### src/rtl/alu_op_issuer_if.sv
// Handshake bundle between the ALU op issuer and its environment.
// Groups the command port, the multicycle unit port and the result port.
// master: command source, unit and result sink side.
// slave: the issuer itself.
interface alu_op_issuer_if #(
    parameter int WIDTH = 8
);
    logic             cmd_valid;
    logic             cmd_ready;
    logic [WIDTH-1:0] cmd_a;
    logic [WIDTH-1:0] cmd_b;
    logic [WIDTH-1:0] unit_x;
    logic [WIDTH-1:0] unit_y;
    logic             unit_start;
    logic             unit_done;
    logic [WIDTH-1:0] unit_sum;
    logic             res_valid;
    logic             res_ready;
    logic [WIDTH-1:0] res_data;
    logic             res_timeout;

    modport master (
        output cmd_valid, cmd_a, cmd_b, unit_done, unit_sum, res_ready,
        input  cmd_ready, unit_x, unit_y, unit_start,
        input  res_valid, res_data, res_timeout
    );

    modport slave (
        input  cmd_valid, cmd_a, cmd_b, unit_done, unit_sum, res_ready,
        output cmd_ready, unit_x, unit_y, unit_start,
        output res_valid, res_data, res_timeout
    );
endinterface

### src/rtl/alu_op_issuer.sv
// Issues buffered operand pairs to a multicycle ALU unit, one at a time,
// and returns each result (or a timeout abort) in command order.
// Ports: clk, rst (sync, active high), bus (alu_op_issuer_if.slave:
// cmd_* command FIFO input, unit_* unit interface, res_* result output),
// busy (FSM active or FIFO holding commands).
module alu_op_issuer #(
    parameter int WIDTH   = 8,
    parameter int DEPTH   = 4,
    parameter int TIMEOUT = 15
) (
    input  logic           clk,
    input  logic           rst,
    alu_op_issuer_if.slave bus,
    output logic           busy
);
    localparam int AW = (DEPTH > 1) ? $clog2(DEPTH) : 1;
    localparam int CW = $clog2(TIMEOUT + 1);

    typedef enum logic [1:0] {IDLE, ISSUE, WAIT, HOLD} state_t;

    state_t state;
    state_t state_nxt;

    logic [WIDTH-1:0] mem_a [DEPTH];
    logic [WIDTH-1:0] mem_b [DEPTH];
    logic [AW-1:0]    wr_ptr;
    logic [AW-1:0]    rd_ptr;
    logic [AW:0]      count;
    logic [AW:0]      count_nxt;
    logic             full_q;
    logic             empty;
    logic             push;
    logic             pop;

    logic [CW-1:0]    tcnt;
    logic             cap_sum;
    logic             cap_to;
    logic [WIDTH-1:0] x_q;
    logic [WIDTH-1:0] y_q;
    logic [WIDTH-1:0] res_q;
    logic             to_q;

    assign empty     = (count == '0);
    assign push      = bus.cmd_valid && !full_q;
    assign count_nxt = count + (AW+1)'(push) - (AW+1)'(pop);

    // Ready comes from the registered full flag only, so a pop in the
    // same cycle does not make room until the next cycle.
    assign bus.cmd_ready   = !full_q;
    assign bus.unit_x      = x_q;
    assign bus.unit_y      = y_q;
    assign bus.unit_start  = (state == ISSUE);
    assign bus.res_valid   = (state == HOLD);
    assign bus.res_data    = res_q;
    assign bus.res_timeout = to_q;
    assign busy            = (state != IDLE) || !empty;

    always_comb begin
        state_nxt = state;
        pop       = 1'b0;
        cap_sum   = 1'b0;
        cap_to    = 1'b0;
        unique case (state)
            IDLE: begin
                if (!empty) begin
                    pop       = 1'b1;
                    state_nxt = ISSUE;
                end
            end
            ISSUE: state_nxt = WAIT;
            WAIT: begin
                // Completion wins over a timeout landing on the same cycle.
                if (bus.unit_done) begin
                    cap_sum   = 1'b1;
                    state_nxt = HOLD;
                end else if (tcnt == CW'(TIMEOUT - 1)) begin
                    cap_to    = 1'b1;
                    state_nxt = HOLD;
                end
            end
            HOLD: begin
                if (bus.res_ready) begin
                    if (!empty) begin
                        pop       = 1'b1;
                        state_nxt = ISSUE;
                    end else begin
                        state_nxt = IDLE;
                    end
                end
            end
            default: state_nxt = IDLE;
        endcase
    end

    always_ff @(posedge clk) begin
        if (push) begin
            mem_a[wr_ptr] <= bus.cmd_a;
            mem_b[wr_ptr] <= bus.cmd_b;
        end
    end

    always_ff @(posedge clk) begin
        if (rst) begin
            state  <= IDLE;
            wr_ptr <= '0;
            rd_ptr <= '0;
            count  <= '0;
            full_q <= 1'b0;
            tcnt   <= '0;
            x_q    <= '0;
            y_q    <= '0;
            res_q  <= '0;
            to_q   <= 1'b0;
        end else begin
            state  <= state_nxt;
            count  <= count_nxt;
            full_q <= (count_nxt == (AW+1)'(DEPTH));
            if (push) begin
                wr_ptr <= wr_ptr + AW'(1);
            end
            if (pop) begin
                rd_ptr <= rd_ptr + AW'(1);
                x_q    <= mem_a[rd_ptr];
                y_q    <= mem_b[rd_ptr];
            end
            if (state == ISSUE) begin
                tcnt <= '0;
            end else if (state == WAIT) begin
                tcnt <= tcnt + CW'(1);
            end
            if (cap_sum) begin
                res_q <= bus.unit_sum;
                to_q  <= 1'b0;
            end else if (cap_to) begin
                res_q <= '0;
                to_q  <= 1'b1;
            end
        end
    end
endmodule
### src/flat_wrapper.sv
// flat-port wrapper written by rule: the top's interface ports become plain ports
module alu_op_issuer_flat 
#(
    parameter int WIDTH   = 8,
    parameter int DEPTH   = 4,
    parameter int TIMEOUT = 15
)
  (clk, rst, busy, bus_cmd_valid, bus_cmd_a, bus_cmd_b, bus_unit_done, bus_unit_sum, bus_res_ready, bus_cmd_ready, bus_unit_x, bus_unit_y, bus_unit_start, bus_res_valid, bus_res_data, bus_res_timeout);
  alu_op_issuer_if #(.WIDTH(WIDTH)) bus_i ();
  input  logic clk;
  input  logic rst;
  output logic busy;
  input wire logic [$bits(bus_i.cmd_valid)-1:0] bus_cmd_valid;
  input wire logic [$bits(bus_i.cmd_a)-1:0] bus_cmd_a;
  input wire logic [$bits(bus_i.cmd_b)-1:0] bus_cmd_b;
  input wire logic [$bits(bus_i.unit_done)-1:0] bus_unit_done;
  input wire logic [$bits(bus_i.unit_sum)-1:0] bus_unit_sum;
  input wire logic [$bits(bus_i.res_ready)-1:0] bus_res_ready;
  output wire logic [$bits(bus_i.cmd_ready)-1:0] bus_cmd_ready;
  output wire logic [$bits(bus_i.unit_x)-1:0] bus_unit_x;
  output wire logic [$bits(bus_i.unit_y)-1:0] bus_unit_y;
  output wire logic [$bits(bus_i.unit_start)-1:0] bus_unit_start;
  output wire logic [$bits(bus_i.res_valid)-1:0] bus_res_valid;
  output wire logic [$bits(bus_i.res_data)-1:0] bus_res_data;
  output wire logic [$bits(bus_i.res_timeout)-1:0] bus_res_timeout;
  assign bus_i.cmd_valid = bus_cmd_valid;
  assign bus_i.cmd_a = bus_cmd_a;
  assign bus_i.cmd_b = bus_cmd_b;
  assign bus_i.unit_done = bus_unit_done;
  assign bus_i.unit_sum = bus_unit_sum;
  assign bus_i.res_ready = bus_res_ready;
  assign bus_cmd_ready = bus_i.cmd_ready;
  assign bus_unit_x = bus_i.unit_x;
  assign bus_unit_y = bus_i.unit_y;
  assign bus_unit_start = bus_i.unit_start;
  assign bus_res_valid = bus_i.res_valid;
  assign bus_res_data = bus_i.res_data;
  assign bus_res_timeout = bus_i.res_timeout;
  alu_op_issuer #(.WIDTH(WIDTH), .DEPTH(DEPTH), .TIMEOUT(TIMEOUT)) u_core (.clk(clk), .rst(rst), .bus(bus_i), .busy(busy));
endmodule
### config.mk
export PLATFORM = ihp-sg13g2
export DESIGN_NAME = alu_op_issuer_flat
export DESIGN_NICKNAME = d
export VERILOG_FILES = /design/src/rtl/alu_op_issuer_if.sv /design/src/rtl/alu_op_issuer.sv /design/src/flat_wrapper.sv
export SDC_FILE = /design/constraint.sdc
export NUM_CORES = 1
export LEC_CHECK = 0
export ABC_CLOCK_PERIOD_IN_PS = 1500
export BUFFER_PORTS_ARGS = -buffer_cell sg13g2_buf_4
export CAP_MARGIN = 30
export CELL_PAD_IN_SITES_DETAIL_PLACEMENT = 1
export CELL_PAD_IN_SITES_GLOBAL_PLACEMENT = 2
export CORE_MARGIN = 20
export CORE_UTILIZATION = 35
export CTS_CLUSTER_SIZE = 4
export DETAILED_ROUTE_END_ITERATION = 8
export PLACE_DENSITY_LB_ADDON = 0.1
export SLEW_MARGIN = 10
export SYNTH_ARGS = -nofsm -noshare
export SYNTH_HDL_FRONTEND = slang
export SYNTH_SLANG_ARGS = --single-unit
export TNS_END_PERCENT = 50
### constraint.sdc
create_clock -name clk -period 1.5 [get_ports clk]
set_input_delay 0.3 -clock clk [delete_from_list [all_inputs] [get_ports clk]]
set_output_delay 0.3 -clock clk [all_outputs]
set_load 0.01 [all_outputs]
Word level (Yosys, flattened, before mapping). Memory sizes are Yosys's and may differ from the RTL's. A register that Yosys moved wholly into a read port is not among the register bits. Cells that the tools add are included. Widths: inputs -> output; s select.

Register bits: 23. Bits in writable memories: 64. Input port bits: 29. Output and inout port bits: 29. Word-level logic and storage cells: 52. Memories: 2.

Add/subtract/negate cells: 5. Equal/unequal tests: 8. Mux-type cells: 18. Reductions and logical operators: 11.

Memory list: u_core.mem_a (words 4, width 8, read ports 1, clocked after memory_dff 1, write ports 1, RTL line alu_op_issuer.sv:24) `logic [WIDTH-1:0] mem_a [DEPTH];`; u_core.mem_b (words 4, width 8, read ports 1, clocked after memory_dff 1, write ports 1, RTL line alu_op_issuer.sv:25) `logic [WIDTH-1:0] mem_b [DEPTH];`.

Operator list (count): $mux 8 (2); $mux 1 (10); $mux 2 (4); $pmux 2 s4 (1); $add 2x1->2 const B (2); $add 4x1->4 const B (1); $eq 2x2->1 const B (2); $eq 4x4->1 const B (1); $ne 2x2->1 const B (2); $reduce_bool 2->1 (2); $reduce_or 2->1 (2); $add 3x1->3 (1); $eq 3x3->1 const B (1); $logic_not 3->1 (1); $ne 3x2->1 const B (1); $reduce_and 3->1 (1); $sub 3x1->3 (1); $eq 2x1->1 const B (1); $logic_not 1->1 (2); $logic_not 2->1 (1); $pmux 1 s2 (1); $logic_and 1x1->1 (1); $logic_or 1x1->1 (1).

Depth between registers and ports, before layout.
Depth after elaboration: 6. Mapped depth: 8.

Worst setup path after synthesis. OpenSTA, ideal clock, no wires.

Path type: input-to-reg. Start: input port bus_cmd_valid. End: memory u_core.mem_a[3][0]. Setup time: 122 ps. Data arrival time: 963 ps. Required time: 1378 ps. Setup slack: 415 ps. Cell stages on the path: 6. Buffers on the path: 2. Cells stage by stage: nor2b_1 nand2_1 nor2_1 buf_2 buf_8 mux2_1.

Word-level cells in the longest chain between the ends: 3.

RTL lines: from (decl) (RTL line flat_wrapper.sv:13) `input wire logic [$bits(bus_i.cmd_valid)-1:0] bus_cmd_valid;`; $logic_and 1x1->1 (RTL line alu_op_issuer.sv:44) `assign push = bus.cmd_valid && !full_q;`; $mux 1 (RTL line alu_op_issuer.sv:96) `if (push) begin`; $mux 1 (implied by the code) (RTL line alu_op_issuer.sv:97) `mem_a[wr_ptr] <= bus.cmd_a;`; to (decl) (RTL line alu_op_issuer.sv:24).

Every way passes these cells.

Worst setup path in the final report.
Start: register u_core.state[0]. End: output port bus_res_valid.

Word-level cells in the longest chain between the ends: 1.

RTL lines: from (decl) (RTL line alu_op_issuer.sv:21) `state_t state;`; from (signal assigned) (RTL line alu_op_issuer.sv:115) `state <= state_nxt;`; $eq 2x2->1 (RTL line alu_op_issuer.sv:53) `assign bus.res_valid = (state == HOLD);`; to (decl) (RTL line flat_wrapper.sv:23) `output wire logic [$bits(bus_i.res_valid)-1:0] bus_res_valid;`.

Every way passes these cells.

==> impl_summary.md <==
Timing
Of the available clock period, the critical path in the final layout requires 0.9391. The highest attainable clock frequency is 709.9 MHz. Setup repair after global routing left no endpoint under its margin.

The total count of hold-check failures in the final report is 0. The final setup TNS is 0 ns. For the final database, setup skew stands at 0.002398 ns.

The slew at the pin closest to its max-slew limit is 0.4127 ns. The minimum clock period is 1.409 ns. The count of pins over their slew limit is 0. Hold is met by 0.1628 ns. The max-fanout violation count is 1. The worst relative slew slack is 0.8354. Setup violations remaining at the end of the flow were counted as 0.

Worst setup path
At the worst endpoint, the required time is 1.20 ns. The delay contributed by the slowest stage of the critical path is 0.28 ns. In this run the critical register-to-register path is launched from u_core.state[0]. The kind of critical path is flip-flop to output pin.

STA classifies the critical path endpoint as an output pin. The number of cells on the worst reg-to-reg path is 6. The setup check on the worst reg-to-reg path leaves a slack of 0.22 ns. The startpoint of the most critical setup path is u_core.state[0]. The worst setup path is launched from a flip-flop.

The endpoint of the worst-slack reg-to-reg timing path is u_core.full_q. The maximum fanout along the worst path is 8. STA puts the critical path data arrival time at 1.11 ns. The worst-path cell with the longest stage delay is sg13g2_dfrbpq_1.

The capturing element of the worst setup path is bus_res_valid. Traced cell by cell, the critical path runs through buf_1 > inv_2 > nor2_1 > buf_4.

Floorplan
The cell row count is 40. The I/O pin count is 58. The number of well taps is 0. The area enclosed by the die boundary is 0.03896 sq mm. The x dimension of the die is 197.4 um. The die is 197.4 um tall.

In this run the standard cell core region covers 0.02373 sq mm. For this configuration, the core starts out at a cell density of 0.3653.

Routing
For this run, the detailed router's first-pass iteration total came to 4. The first routing iteration left 97 violations. After detailed routing, the total wire length is 14.99 mm. The number of design rule violations left after detail routing is 0. The routed layout has 3037 vias. Dividing the detail-routed wire length by the instance count gives 26.76 um. The detail route stage leaves a number of antenna-violating nets equal to 0. In the routed layout, each cell is associated on average with a via count of 5.423.

Run status
The checks that failed: max-fanout violations. The run finished, with violations left.

Clock tree
Buffers inserted during clock tree synthesis total 17. Clock-pin slew was measured on the worst setup and hold paths at 0.03 ns. The number of buffers added for setup after CTS is 0. The clock net in this run drives a total of 103 sinks. The number of levels in the clock H-tree is 4. For the worst-skew pair, the clock arrives at the later sink with an insertion delay of 0.30 ns. In this run the deepest clock path goes through 2 buffers.

TritonCTS built the clock tree. The number of gates resized after CTS was 0. For this design, the CTS-stage hold fixing added 0 buffers. CTS placed an instance of sg13g2_buf_8 at the clock tree root.

Flow run
Across the run, the number of max-cap violations was 0.

Power
The power per standard cell area is 883.8 mW/mm^2. The leakage power is 827.4 nW. IR analysis of the VDD net gives a maximum drop of 12.00 mV.

Logic synthesis
After technology mapping, the gate count stands at 375. By count the netlist is led by 103 x sg13g2_dfrbpq_1, 64 x sg13g2_mux2_1, 42 x sg13g2_nand2_1, 25 x sg13g2_nor2_1, 24 x sg13g2_a21oi_1. For this run, the number of Yosys warnings is 1.

Of all cell types, the one taking the most synthesized area is sg13g2_dfrbpq_1. The mean post-synth cell area is 23.12 sq um. The cell area after technology mapping is 0.008669 sq mm.

The number of different library cells used by synthesis comes to 32. The most instantiated library cell after synthesis is sg13g2_dfrbpq_1. After synthesis, the cell types taking the most area are sg13g2_dfrbpq_1 58%, sg13g2_mux2_1 13%, sg13g2_mux4_1 7.0%. For this run, the register share of the synthesized area comes to 0.5821. The share of the synthesized area in the top cell type is 0.5821.

In this run, synthesis produced a sequential element count of 103. The predominant post-synthesis flop cell is sg13g2_dfrbpq_1.

Final layout
The finished layout holds 560 standard cells, fillers aside. The area growth from synthesis to layout is 26.41%. For this run, the post-layout net count is 582. The repair_antennas step left the layout with diodes totalling 0. In the final layout, the share of cells above drive strength 1 is 0.1661.

GRT
The first global-routing pass estimated 23.59 mm of wire. Entering global routing, the biggest net connects 17 pins. Across every metal layer, demand over resource in global routing totals 0.05398. After global routing the overflow that remains totals 0. The initial antenna violation count is 0. The via count of the first global-routing pass is 3461.

Placed design
The number of buffer cells added on primary ports is 57. The global placer's final weighted congestion is 0.5025. The placed cell count is 534. The detailed placer's ending HPWL is 11.85 mm.

Worst hold path
The min-delay analysis places its worst path in the category primary input to flip-flop.
## through the flow
step	total power, mW	worst slack, ns	utilization	instance area, sq um
5_1_grt	10.13	0.007425	0.4618	10960
2_1_floorplan	6.664	0.4152	-	9409
4_1_cts	9.814	0.08176	0.4618	10960
6_report	9.686	0.09142	0.4618	10960
3_5_place_dp	7.342	0.1063	0.4281	10160
3_3_place_gp	7.310	0.09216	0.4281	10160
## cell type report
| class | count | area [sq um] |
|---|---|---|
| clock buffer | 17 | 749.3 |
| fill | 1510 | 12770 |
| inverter | 7 | 39.92 |
| clock inverter | 9 | 48.99 |
| sequential | 103 | 5046 |
| timing repair buffer | 88 | 1152 |
| tie | 103 | 747.5 |
| multi-input combinational | 233 | 3175 |
## routing by layer
layer,up-vias,wire (um),share of wire,track usage
Metal3,10,7165,0.48,0.09260
Metal5,-,0,0,0
Metal2,1340,7803,0.52,0.1269
Metal4,0,19,0.0013,0
Metal1,1687,-,-,-
## cells by family after synthesis
logic type / share of synthesized area
muxes: 0.2043
buffers and inverters: 0.05086
other: 0.0008372
DFF: 0.5821
xor gates and xnor gates: 0.01340
and+or+nand+nor: 0.09042
AOI/OAI and AO/OA: 0.05813
## state kept, by name (all words and copies together) (netlist names)
name	count
u_core.tcnt	4
u_core.bus.res_data	8
u_core.state	2
u_core.bus.res_timeout	1
u_core.mem_b	32
u_core.full_q	1
u_core.bus.unit_x	8
u_core.wr_ptr	2
u_core.mem_a	32
u_core.rd_ptr	2
u_core.bus.unit_y	8
u_core.count	3
## where the power goes
group          internal (mW)  switching (mW)  total, mW
Combinational           1.21           0.844       2.05
Sequential              4.84           0.371       5.21
Clock                   1.61           0.809       2.42
Total                   7.66            2.02       9.69
## how the worst min path moves through the flow
stage                                       from                     end  slack, ns  depth (start not counted)
after floorplan           u_core.bus.res_timeout  u_core.bus.res_timeout       0.29                          2
after global placement    u_core.bus.res_timeout  u_core.bus.res_timeout       0.28                          2
after detailed placement  u_core.bus.res_timeout  u_core.bus.res_timeout       0.29                          2
after CTS                                    rst    u_core.bus.unit_y[0]       0.15                          2
after global routing                         rst    u_core.bus.unit_y[0]       0.15                          2
final                                        rst    u_core.bus.unit_y[0]       0.16                          2
## cells in the final DEF (no fill, tap or decap), drive strengths merged, types with 6 or more instances in the layout
cell type  instances
inv               16
tiehi            103
dfrbpq           103
a21oi             24
a21o               6
mux2              64
mux4              16
nand2             42
nor2              26
buf              105
a22oi             12
## worst max-delay path: cells and delay by family, from the launching register on
kind                   cells  cell delay (ns)
DFF                        1             0.28
and+or+nand+nor            1             0.10
buffers and inverters      3             0.42
Power figures use the tool's default switching activity.
